**src/rtl/fifo_burst_reader.sv**
```systemverilog
// fifo_burst_reader: read-side controller for the byte FIFO. Pops words in
// bursts (full BURST-word bursts, or a short flush after TIMEOUT idle cycles
// with a partial fill) and presents them on a registered valid/ready stream
// with m_last marking the final word of each burst.
module fifo_burst_reader #(
    parameter int MAX_DATA = 16,
    parameter int BURST    = 4,
    parameter int TIMEOUT  = 8
) (
    input  logic                           clk,
    input  logic                           rst,
    input  logic [7:0]                     fifo_rdata,
    input  logic [$clog2(MAX_DATA+1)-1:0]  fifo_count,
    input  logic                           fifo_empty,
    output logic                           fifo_ren,
    output logic                           fifo_lock,
    output logic [7:0]                     m_data,
    output logic                           m_valid,
    output logic                           m_last,
    input  logic                           m_ready,
    output logic                           busy
);

    localparam int CNT_W = $clog2(MAX_DATA + 1);
    localparam int TMO_W = $clog2(TIMEOUT) + 1;

    localparam logic [CNT_W-1:0] BURST_N  = CNT_W'(BURST);
    localparam logic [CNT_W-1:0] ONE_N    = CNT_W'(1);
    localparam logic [TMO_W-1:0] TMO_LAST = TMO_W'(TIMEOUT - 1);

    typedef enum logic {
        IDLE = 1'b0,
        XFER = 1'b1
    } state_t;

    state_t           state_q;
    logic [CNT_W-1:0] remaining_q;
    logic [TMO_W-1:0] tmo_cnt_q;
    logic [7:0]       m_data_q;
    logic             m_valid_q;
    logic             m_last_q;
    logic             pop;

    // Pop when a burst is open, the FIFO has data and the output slot is free
    // or being freed this cycle; held low during reset so an aborted burst
    // leaves its unpopped words in the FIFO.
    assign pop = (state_q == XFER) && (remaining_q != '0) && !fifo_empty
                 && (!m_valid_q || m_ready) && !rst;

    assign fifo_ren  = pop;
    assign fifo_lock = (state_q == IDLE);
    assign busy      = (state_q == XFER);
    assign m_data    = m_data_q;
    assign m_valid   = m_valid_q;
    assign m_last    = m_last_q;

    // Burst FSM: start full bursts on occupancy, short bursts on timeout,
    // count down popped words and return to IDLE after the last one.
    always_ff @(posedge clk) begin
        // NOTE: sequential state is assigned with <= so every register in the
        // block sees the pre-edge values of the others.
        if (rst) begin
            state_q     <= IDLE;
            remaining_q <= '0;
            tmo_cnt_q   <= '0;
        end else begin
            case (state_q)
                IDLE: begin
                    if (fifo_count >= BURST_N) begin
                        state_q     <= XFER;
                        remaining_q <= BURST_N;
                        tmo_cnt_q   <= '0;
                    end else if (fifo_count != '0) begin
                        if (tmo_cnt_q == TMO_LAST) begin
                            state_q     <= XFER;
                            remaining_q <= fifo_count;
                            tmo_cnt_q   <= '0;
                        end else begin
                            tmo_cnt_q <= tmo_cnt_q + 1'b1;
                        end
                    end else begin
                        tmo_cnt_q <= '0;
                    end
                end
                XFER: begin
                    if (pop) begin
                        remaining_q <= remaining_q - 1'b1;
                        if (remaining_q == ONE_N) begin
                            state_q <= IDLE;
                        end
                    end else if (remaining_q == '0) begin
                        // Defensive: an empty burst never holds the block.
                        state_q <= IDLE;
                    end
                end
                default: state_q <= IDLE;
            endcase
        end
    end

    // Output register: load on a pop, clear on acceptance, otherwise hold so
    // a stalled word is never altered or dropped.
    always_ff @(posedge clk) begin
        if (rst) begin
            m_data_q  <= 8'h00;
            m_valid_q <= 1'b0;
            m_last_q  <= 1'b0;
        end else if (pop) begin
            m_data_q  <= fifo_rdata;
            m_valid_q <= 1'b1;
            m_last_q  <= (remaining_q == ONE_N);
        end else if (m_valid_q && m_ready) begin
            m_valid_q <= 1'b0;
            m_last_q  <= 1'b0;
        end
    end

endmodule

```
**config.mk**
```make
export PLATFORM = ihp-sg13g2
export DESIGN_NAME = fifo_burst_reader
export DESIGN_NICKNAME = d
export VERILOG_FILES = /design/src/rtl/fifo_burst_reader.sv
export SDC_FILE = /design/constraint.sdc
export NUM_CORES = 1
export LEC_CHECK = 0
export ABC_AREA = 0
export BUFFER_PORTS_ARGS = -buffer_cell sg13g2_buf_2
export CAP_MARGIN = 20
export CORE_AREA = 18 18 81 84
export DETAILED_ROUTE_END_ITERATION = 7
export DIE_AREA = 0 0 99 102
export HOLD_SLACK_MARGIN = 0.15
export PLACE_DENSITY = 0.73
export SETUP_SLACK_MARGIN = 0.1
export SYNTH_ARGS = -nofsm -noshare
export SYNTH_HDL_FRONTEND = slang
export SYNTH_SLANG_ARGS = --single-unit
export TNS_END_PERCENT = 30
```
**constraint.sdc**
```tcl
create_clock -name clk -period 3.77 [get_ports clk]
set_clock_uncertainty 0.15 [all_clocks]
set_input_delay 0.1885 -clock clk [delete_from_list [all_inputs] [get_ports clk]]
set_output_delay 0.1885 -clock clk [all_outputs]
set_load 0.01 [all_outputs]
```
==> results of run 1 <==
-- layout make-up --
class,count,area [sq um]
clock buffer,5,45.4
multi-input combinational,90,813
inverter,4,23.6
timing repair buffer,51,550
tie,20,145
fill,222,1450
sequential,20,980
-- flip-flops by register name, indices dropped and copies added, names as in the netlist --
name	count
m_data	8
m_valid	1
remaining_q	5
busy	1
tmo_cnt_q	4
m_last	1
-- per-layer routing --
layer / GRT usage / up-vias
Metal5: 0 / -
Metal4: 0.00235 / 0
Metal3: 0.0806 / 25
Metal2: 0.151 / 457
Metal1: - / 548
-- logic make-up after synthesis --
group | count (synthesis)
buf+inv | 9
simple gates | 57
other cells | 1
compound gates | 33
flops | 20
-- synthesized netlist by cell type (all sizes together) --
library cell / count / area, sq um
a22oi: 2 / 21.7
tiehi: 1 / 7.26
or2: 2 / 20.0
or3: 2 / 27.2
nand3: 4 / 36.3
o21ai: 8 / 72.6
nand3b: 1 / 12.7
nor2b: 3 / 27.2
nor4: 3 / 43.5
buf: 5 / 45.4
and2: 2 / 18.1
a221oi: 1 / 14.5
a21o: 2 / 25.4
nand2: 22 / 163
and3: 1 / 12.7
dfrbpq: 20 / 980
nor3: 2 / 18.1
nor2: 13 / 94.3
or4: 1 / 14.5
a21oi: 20 / 181
inv: 4 / 23.6
nand2b: 1 / 9.07
-- how the worst max path moves through the flow --
stage	start	end
6_report	fifo_count[4]	remaining_q[3]
5_1_grt	fifo_count[4]	remaining_q[2]
4_1_cts	fifo_count[4]	remaining_q[3]
3_5_place_dp	fifo_count[2]	remaining_q[3]
3_3_place_gp	fifo_count[2]	remaining_q[1]
2_1_floorplan	remaining_q[1]	remaining_q[3]
-- tightest hold or removal path, delay by kind of cell, from the launching register on --
family	cells	cell delay, ps
AND/OR/NAND/NOR	1	30
AO/OA/AOI/OAI	1	50
flip-flops	1	180
-- per-stage QoR --
| stage | cells | util | hold slack [ps] |
|---|---|---|---|
| 3_3_place_gp | 171 | 0.569 | 137 |
| 4_1_cts | 190 | 0.638 | 158 |
| 5_1_grt | 190 | 0.638 | 185 |
| 3_5_place_dp | 171 | 0.569 | 143 |
| 6_report | 190 | 0.638 | 153 |
| 2_1_floorplan | 139 | - | 140 |
-- power groups by stage --
stage               Clock (W)  Sequential, W  Combinational (W)
detailed placement          0       0.000307          0.0000510
global route        0.0000824       0.000302          0.0000671
finish              0.0000674       0.000303          0.0000598
global placement            0       0.000307          0.0000505
CTS                 0.0000712       0.000302          0.0000593
floorplan                   0       0.000307          0.0000333
==> results list, run 1 <==
- Path category of the worst min-delay check: flop to flop
- Main combinational cell family by area after synthesis: simple AND/OR/NAND/NOR gates
- The cell area that synthesis handed to floorplanning was 1870 sq um.
* Startpoint of the worst-slack reg-to-reg timing path: busy
* Overall die width: 99 microns
- For this design, the slowest cell found on the critical path is sg13g2_a221oi_1.
- Number of synthesis warnings: 1
- At the worst endpoint, the required time is 3690 ps.
- Hold-critical path endpoint: m_data[0]
- From synthesis to final layout, the design area changed by 36.8%.
- Crit path time final: 1760 ps
- The number of clock buffers added by TritonCTS is 5.
- With fillers left out, the area of the finished cells amounts to 2560 sq um.
- The routed layout has 1030 vias.
* Instance area after placement: 2280 sq um
- Commonest non-fill, non-tap cell in the layout: sg13g2_buf_2
- Critical Path Stages: 7
* Total Die Area: 10100 sq um
- Number of nets in the layout: 209
* CTS tree: built
- After global routing the overflow that remains totals 0.
* CTS root buffer: sg13g2_buf_2
- For this run, the total global-route usage over all layers was measured as 0.0567.
- The worst setup path is launched from a primary input.
- Broken down by cell family, the worst path's largest delay share belongs to buffers and inverters.
- Worst reg-to-reg path cell count: 8
- Initial antenna violation count: 0
* Critical register-to-register path endpoint: m_last
- Metal2 WL: 2.17 mm
- The number of max-fanout violations in the final report is 0.
- The detailed router used layers up to and including Metal4.
- Total of max-cap violations: 0
- Dpl hpwl: 2.87 mm
- Worst slew slack as a fraction of its limit: 0.815
- The worst-case IR drop observed on VDD is 0.00115 V.
- Number of placement rows: 17
- Starting density of the core: 0.466
* Per-cell routed wire length: 19.5 microns
- The tree built by TritonCTS fans out to 20 sinks.
- Overall power consumption after layout is estimated at 0.000430 W.
- Together, buffers and inverters on the worst path number 3.
- The routed design uses 145 microns of Metal4 wire.
* Largest net degree at the start of global routing: 9
* Category of the worst setup path capture point: flop
- The detail route stage leaves a number of antenna-violating nets equal to 0.
* Initial detailed-routing violation count: 67
* Depth of the CTS H-tree: 2
- Power per unit of standard cell area: 168 nW/um^2
- Of the total power, the share spent switching nets is 0.179.
* Leakage power figure: 102 nW
- Fin. Hold Viols: 0
- Average size of a mapped cell: 15.6 sq um
- Cell internal power was estimated by the tool at 0.000353 W.
* Post-synthesis instance total: 120
* Tapcell count: 0
- The worst hold path begins at m_data[0].
- The run finished with clean final reports.
- Residual DRC count: 0
* Cell depth of the worst hold path: 2
* Setup repair after global routing missed its margin: false
- Net Switching: 0.0000768 W
- For this run, the register share of the synthesized area comes to 0.524.
* Unique masters post-synth: 29
- Combinational fraction of design power: 0.139
- The number of max-slew violations in the final report came to 0.
- Static timing analysis puts the maximum clock frequency at 567 MHz.
- Transition at the pin with the smallest max-transition slack: 465 ps
- In this run the deepest clock path goes through 2 buffers.
* Mux cell area share after synthesis: 0
- Total setup violations reported at the end of the flow: 0
* Via count of the first global-routing pass: 1030
* Stage delay of the slowest cell on the critical path: 410 ps
- The floorplan step defined a core boundary enclosing 4010 sq um.
- Of the cells placed in the final design, the portion with a size suffix greater than 1 is 0.205.
* Number of I/O port buffers: 29
- The complex-gate fraction of the synthesized area is 0.169.
* Critical Setup Path Class: primary input to flop
- The share of total power dissipated in the clock network is 0.157.
- Endpoint arrival time on the critical path: 1680 ps
* Total of flip-flops plus latches after synthesis: 20
- Detailed Route WL: 3.71 mm
* Ordered list of cells on the worst path: dlygate4sd3_1, buf_2, nor3_1, inv_1, a221oi_1, or3_2, a21oi_1
- Setup slack on the critical path of the routed design comes to 2010 ps.
- CTS Hold Bufs: 14
- Of the total synthesized cell area, the portion taken by XOR and XNOR cells is 0.
- Proportion of power drawn by flip-flops and latches: 0.704
- The first detailed-routing pass took 4 iterations.
* Highest-count cells in the layout ignoring fill and taps: sg13g2_buf_2, sg13g2_nand2_1, sg13g2_a21oi_1, sg13g2_dfrbpq_1, sg13g2_tiehi
- TNS Setup: 0 ps
- In this run the register-to-register setup slack is 2070 ps.
* Worst Setup Slack post-DPL: 2150 ps
- Number of buffers added for setup after CTS: 0
- Routability-driven placement congestion ratio: 0.504
* Number of top-level pins: 30
- In the finished design, the share of the clock period the worst path needs comes to 0.468.
- Of all nets on the critical path, the largest fanout is 8.
- Floorplan die height: 102 microns
- After clock tree synthesis, the clock-pin slew on the worst setup and hold paths is 60 ps.
* Sum of Metal3 wire segment lengths after detailed routing: 1.39 mm
- Worst-skew pair later-pin latency: 190 ps
- Area share of and/or/nand/nor cells after synthesis: 0.266
- # resized after CTS: 0
* Antenna cell count: 0
- First-pass GRT wire length: 6.21 mm
- In the routed layout, each cell is associated on average with a via count of 5.42.
Note: power is estimated with default switching activity, not from simulation.
==> run 2: changes to the inputs <==
clock period = 1.8 ns   (was 3.77 ns; I/O delays follow)
==> run 2 against run 1 <==
  * Setup slack worse by 1900 ps
  * Via count up 8.3%
  * Critical path type unchanged
  * Sequential power up 110%
  * First-iteration DRC count up 70%
  * Critical endpoint is now remaining_q[2]
==> results list, run 2 (synthesis gave the netlist of run 1 again) <==
- For the worst-skew pair, the clock arrives at the later sink with an insertion delay of 200 ps.
* Placed cell count: 171
* Per-cell routed wire length: 20.6 microns
- The root buffer cell chosen for the clock tree is sg13g2_buf_2.
* Startpoint of the worst-slack reg-to-reg timing path: remaining_q[1]
- Number of nets in the layout: 220
- Compared with the post-synthesis result, the final layout area differs by 45.4%.
- Required time worst endpoint: 1720 ps
- Pin placement for this block handled 30 I/O pins.
- In the routed layout, each cell is associated on average with a via count of 5.55.
- Power per unit of standard cell area: 339 nW/um^2
- VDD sags by at most 0.00241 V.
* Final Instance Area: 2720 sq um
* Area of the multi-input gates: 813 sq um
- Leaving out fill and tap cells, the most frequent cell in the layout is sg13g2_buf_2.
* Net Switching: 0.000170 W
- The worst hold path belongs to the class flop to flop.
- Largest net degree at the start of global routing: 9
- Counting the fill cells in the layout gives 208.
- Ordered list of cells on the worst path: dlygate4sd3_1, buf_2, nor3_1, dlygate4sd3_1, inv_1, a221oi_1, buf_1, o21ai_1, a21oi_1
- Clock-pin slew was measured on the worst setup and hold paths at 60 ps.
- Global route overflow: 0
- The count of cells in the finished layout, fillers not included, comes to 201.
* Worst slew slack as a fraction of its limit: 0.891
* Number of placement rows: 17
- The worst hold path was traced through 2 stages.
* TNS Setup: 0 ps
* Clk buf depth: 2
- Final period util: 0.927
- CTS tree: built
- The H-tree generated during clock tree synthesis spans 2 levels.
- The register with the most flip-flops in the layout has 8 of them.
- Leakage power figure: 94.0 nW
* Dpl hpwl: 2.88 mm
* Critical Path Slowest Stage Cell: sg13g2_dlygate4sd3_1
- The floorplan step set the die height to 102 microns.
- Fin. Hold Viols: 0
- Of the total power, the clock network draws 0.159.
- Detailed Route WL: 4.15 mm
- The design received a total of 0 well taps at floorplan.
- The number of antenna diodes in the final layout is 0.
- Routability-driven placement congestion ratio: 0.512
- In the detailed route, the total length drawn on Metal4 is 225 microns.
* Reg2reg setup slack: 210 ps
* Total setup violations reported at the end of the flow: 0
- Max-slew violation count: 0
* Worst reg-to-reg path cell count: 7
- Proportion of power drawn by flip-flops and latches: 0.691
* Highest-count cells in the layout ignoring fill and taps: sg13g2_buf_2, sg13g2_dlygate4sd3_1, sg13g2_nand2_1, sg13g2_a21oi_1, sg13g2_tiehi
* Register cell area after layout: 983 sq um
- Internal power comes to 0.000751 W.
- Setup repair after global routing missed its margin: true
* Sw Share: 0.185
- The worst hold path begins at m_data[3].
- Clock tree synthesis inserted a total of 5 buffers.
- Across all layers, the routed design uses 1115 vias.
* Outcome: complete, no violations
- Area inside the core boundary: 4010 sq um
- Starting density of the core: 0.466
- Crit path time final: 1670 ps
* Transition at the pin with the smallest max-transition slack: 273 ps
- Combinational fraction of design power: 0.149
- During placement, the flow inserted port buffers numbering 29.
- Endpoint arrival time on the critical path: 1590 ps
- In the global route stage, overall resource usage came out at 0.0638.
- For this run, the top clock speed supported by timing is 600 MHz.
- The number of buffers and inverters on the critical path is 5.
- Crit path launch type: primary input
- The via count of the first global-routing pass is 1082.
- Of all nets on the critical path, the largest fanout is 8.
* First-pass DRT Iterations: 4
* Critical Setup Path Class: primary input to flop
- Stage delay of the slowest cell on the critical path: 400 ps
- In this run the remaining antenna-violating nets after routing total 0.
- After the first detailed-routing iteration, the DRC count stood at 114.
- Sum of Metal3 wire segment lengths after detailed routing: 1.45 mm
- Residual DRC count: 0
- Instance area after placement: 2280 sq um
- In the final layout, the share of cells above drive strength 1 is 0.219.
* Most numerous cell on the critical path: sg13g2_dlygate4sd3_1
- The number of max-fanout violations in the final report was 0.
- The detailed router put a total of 2.47 mm of wire on Metal2.
* Initial antenna violation count: 0
- STA classifies the critical path endpoint as a flop.
* Total Die Area: 10100 sq um
- The worst register-to-register path ends at m_data[4].
- Total of max-cap violations: 0
* Clock Sink Count: 20
- For hold timing, the worst endpoint is m_data[3].
* Cell type group with the largest total delay on the critical path: buffers and inverters
* First-pass GRT wire length: 6.78 mm
- The floorplan step set the die width to 99 microns.
-- run 2: changes by cell type in the layout (fill, tap and decap cells not counted), sizes merged --
cell / previous run / this run
buf: 42 / 45
dlygate4sd3: 14 / 22
-- run 2: per-stage QoR --
step / total power [W] / setup slack (ps) / hold WS [ps] / utilization
after detailed placement: 0.000749 / 364 / 115 / 0.569
after global routing: 0.000963 / 93.0 / 187 / 0.678
after CTS: 0.000921 / 158 / 164 / 0.670
after global placement: 0.000748 / 417 / 110 / 0.569
final: 0.000921 / 132 / 159 / 0.678
after floorplan: 0.000712 / 545 / 45.8 / -
-- run 2: cell type report --
type	count	area share
sequential	20	0.362
multi-input combinational	90	0.299
timing repair buffer	62	0.260
tie	20	0.0534
clock buffer	5	0.0167
inverter	4	0.00935
-- run 2: per-layer routing --
layer | up-vias | GRT usage | share of wire
Metal4 | 0 | 0 | 0.054
Metal5 | - | 0 | 0
Metal2 | 490 | 0.181 | 0.60
Metal1 | 570 | - | -
Metal3 | 55 | 0.0847 | 0.35
-- run 2: worst max path at each step --
stage                               from        endpoint  slack [ps]  depth (start not counted)
after floorplan           remaining_q[1]  remaining_q[3]         540                          6
after global placement    remaining_q[1]  remaining_q[2]         420                          6
after detailed placement            busy  remaining_q[3]         360                          6
after CTS                            rst       m_data[7]         160                          8
after global routing      remaining_q[1]       m_data[0]          90                          7
final                      fifo_count[3]  remaining_q[2]         130                          9
-- run 2: timing repair --
| item | 4_1_cts | 5_1_grt |
|---|---|---|
| hold buffers | 22 | 0 |
| setup buffers | 0 | 3 |
| setup endpoints to repair | 0 | 6 |
| endpoints found under the hold margin | 20 | 0 |
| resized for setup | 0 | 5 |
-- run 2: worst register-to-register path, delay by kind of cell (launching register included) --
| kind | cells | stage delay [ps] |
|---|---|---|
| AOI/OAI and AO/OA | 1 | 80 |
| buffers and inverters | 2 | 480 |
| DFF | 1 | 220 |
| and+or+nand+nor | 4 | 550 |
-- run 2: power by group through the flow --
stage          Sequential (W)  Clock (W)  Combinational (W)
2_1_floorplan        0.000643          0          0.0000696
3_3_place_gp         0.000644          0           0.000103
3_5_place_dp         0.000646          0           0.000104
4_1_cts              0.000635   0.000154           0.000132
5_1_grt              0.000637   0.000174           0.000153
6_report             0.000637   0.000147           0.000138
==> run 3: changes to the inputs <==
RECOVER_POWER = 100   (was unset)
==> run 3 against run 2 <==
  * Largest power group unchanged
  * Total power down 0.58%
  * Cell area decreased by 1.1%
  * Register-to-register slack got worse by 40 ps
  * Critical path type unchanged
  * Clock power is essentially flat
  * Sequential cell count unchanged
==> results list, run 3 (synthesis gave the netlist of run 1 again) <==
* Floorplan die height: 102 microns
- Most numerous cell on the critical path: sg13g2_dlygate4sd3_1
* Number of buffers created by CTS: 5
* Metal2 WL: 2.49 mm
- Leaving out fill and tap cells, the most frequent cell in the layout is sg13g2_buf_1.
- Stage delay of the slowest cell on the critical path: 400 ps
* Detail Route Antenna Nets: 0
- For this configuration, the core starts out at a cell density of 0.466.
- Final period util: 0.929
* Tapcell count: 0
- Number of I/O port buffers: 29
- In the detailed route, the total length drawn on Metal4 is 209 microns.
- The via count of the first global-routing pass was 1082.
- Number of placement rows: 17
- Area overhead of the layout relative to synthesis: 43.9%
- Required time worst endpoint: 1710 ps
- Highest-count cells in the layout ignoring fill and taps: sg13g2_buf_1, sg13g2_dlygate4sd3_1, sg13g2_nand2_1, sg13g2_buf_2
- In the final layout, the share of cells above drive strength 1 is 0.139.
* Initial detailed-routing violation count: 131
* Max-slew violation count: 0
- Setup violations remaining at the end of the flow were counted as 0.
* Global-route usage over all layers: 0.0638
- The total count of hold-check failures in the final report is 0.
- CTS root buffer: sg13g2_buf_2
* Clk slew on worst S/H paths: 50 ps
* Category of the worst setup path capture point: flop
- In this run the standard cell core region covers 4010 sq um.
- The worst setup path is of the primary input to flop kind.
* Per-cell routed wire length: 20.6 microns
- Critical Path Slowest Stage Cell: sg13g2_dlygate4sd3_1
- STA puts the critical path data arrival time at 1580 ps.
- The register with the most flip-flops in the layout has 8 of them.
* First-pass GRT wire length: 6.78 mm
- Maximum resistive drop on vdd: 0.00176 V
- Count of buffer and inverter cells on the critical path: 4
* Total Die Area: 10100 sq um
- CTS saw 20 sinks.
* Pins over their fanout limit: 0
- The worst hold path belongs to the class flop to flop.
- Via Count: 1095
- Counting along the longest clock path gives a buffer depth of 2.
- Residual DRC count: 0
- Setup repair after global routing missed its margin: true
* Initial antenna violation count: 0
- CTS tree: built
* Detailed Route WL: 4.14 mm
- Of all nets on the critical path, the largest fanout is 5.
- Cell type group with the largest total delay on the critical path: buffers and inverters
- Highest routed layer: Metal5
* Worst-skew pair later-pin latency: 200 ps
- Dividing total power by cell area gives a power density of 341 nW/um^2.
- TNS Setup: 0 ps
- Entering global routing, the biggest net connects 9 pins.
- The congestion estimate from routability-driven global placement came to 0.512.
* Sum of Metal3 wire segment lengths after detailed routing: 1.43 mm
- Crit path time final: 1670 ps
* Outcome: complete, no violations
- For the pin with the worst max-slew slack, the measured transition is 277 ps.
* Hold Slack: 158 ps
- Leakage power figure: 93.1 nW
* Total of max-cap violations: 0
- Overall die width: 99 microns
* Depth of the CTS H-tree: 2
- Achievable clock frequency: 598 MHz
* Antenna cell count: 0
* Dpl hpwl: 2.88 mm
- In this run the tightest slew margin relative to its limit is 0.890.
* Vias per Instance: 5.45
* Crit path launch type: primary input
* Number of top-level pins: 30
* First-pass DRT Iterations: 4
* Global route overflow: 0
- Number of nets in the layout: 220
* Ordered list of cells on the worst path: dlygate4sd3_1, buf_2, nor3_1, buf_1, dlygate4sd3_1, nand2b_1, nor2_1, o21ai_1, a21oi_1
run 3: cell types whose count changed in the layout (fill, tap and decap cells not counted):
cell          previous run  this run
sg13g2_inv_1             2         3
sg13g2_buf_1             9        24
sg13g2_inv_2             2         1
sg13g2_buf_2            36        21
run 3: worst paths after layout:
kind | from | endpoint | slack (ps) | cells after the start
setup / recovery | fifo_count[3] | tmo_cnt_q[1] | 130 | 9
hold / removal | m_data[3] | m_data[3] | 160 | 2
setup reg to reg | remaining_q[1] | m_data[4] | 170 | 7
hold reg to reg | m_data[3] | m_data[3] | 160 | 2
run 3: final cells by class:
type                    count  area (sq um)
fillers                   218          1320
clock buffers               5          45.4
inverters                   4          23.6
multi-input cells          90           813
repair buffers             62           679
flip-flops and latches     20           983
tie cells                  20           145
run 3: repair_timing:
item,CTS,global route
hold buffers,22,0
setup endpoints to repair,0,6
hold endpoints to repair,20,0
setup buffers,0,3
resized for setup,0,5
run 3: through the flow:
step | setup WS (ps) | util | cells | cell area [sq um] | total power [W]
finish | 127 | 0.671 | 201 | 2690 | 0.000916
global placement | 417 | 0.569 | 171 | 2280 | 0.000748
CTS | 158 | 0.670 | 198 | 2690 | 0.000921
global route | 47.1 | 0.671 | 201 | 2690 | 0.000960
detailed placement | 364 | 0.569 | 171 | 2280 | 0.000749
floorplan | 545 | - | 139 | 2010 | 0.000712
run 3: power breakdown:
part / internal (W) / switching [W] / total, W
logic: 0.0000694 / 0.0000652 / 0.000135
registers: 0.000624 / 0.0000130 / 0.000637
clock network: 0.0000552 / 0.0000893 / 0.000145
run 3: worst min-delay path, cell delays in order (launching register included):
cell             delay (ps)
sg13g2_dfrbpq_1         180
sg13g2_nand2_1           40
sg13g2_a21oi_1           50
run 3: routing by layer:
| metal | global-route usage | vias up |
|---|---|---|
| Metal4 | 0 | 2 |
| Metal3 | 0.0847 | 36 |
| Metal1 | - | 571 |
| Metal5 | 0 | - |
| Metal2 | 0.181 | 486 |
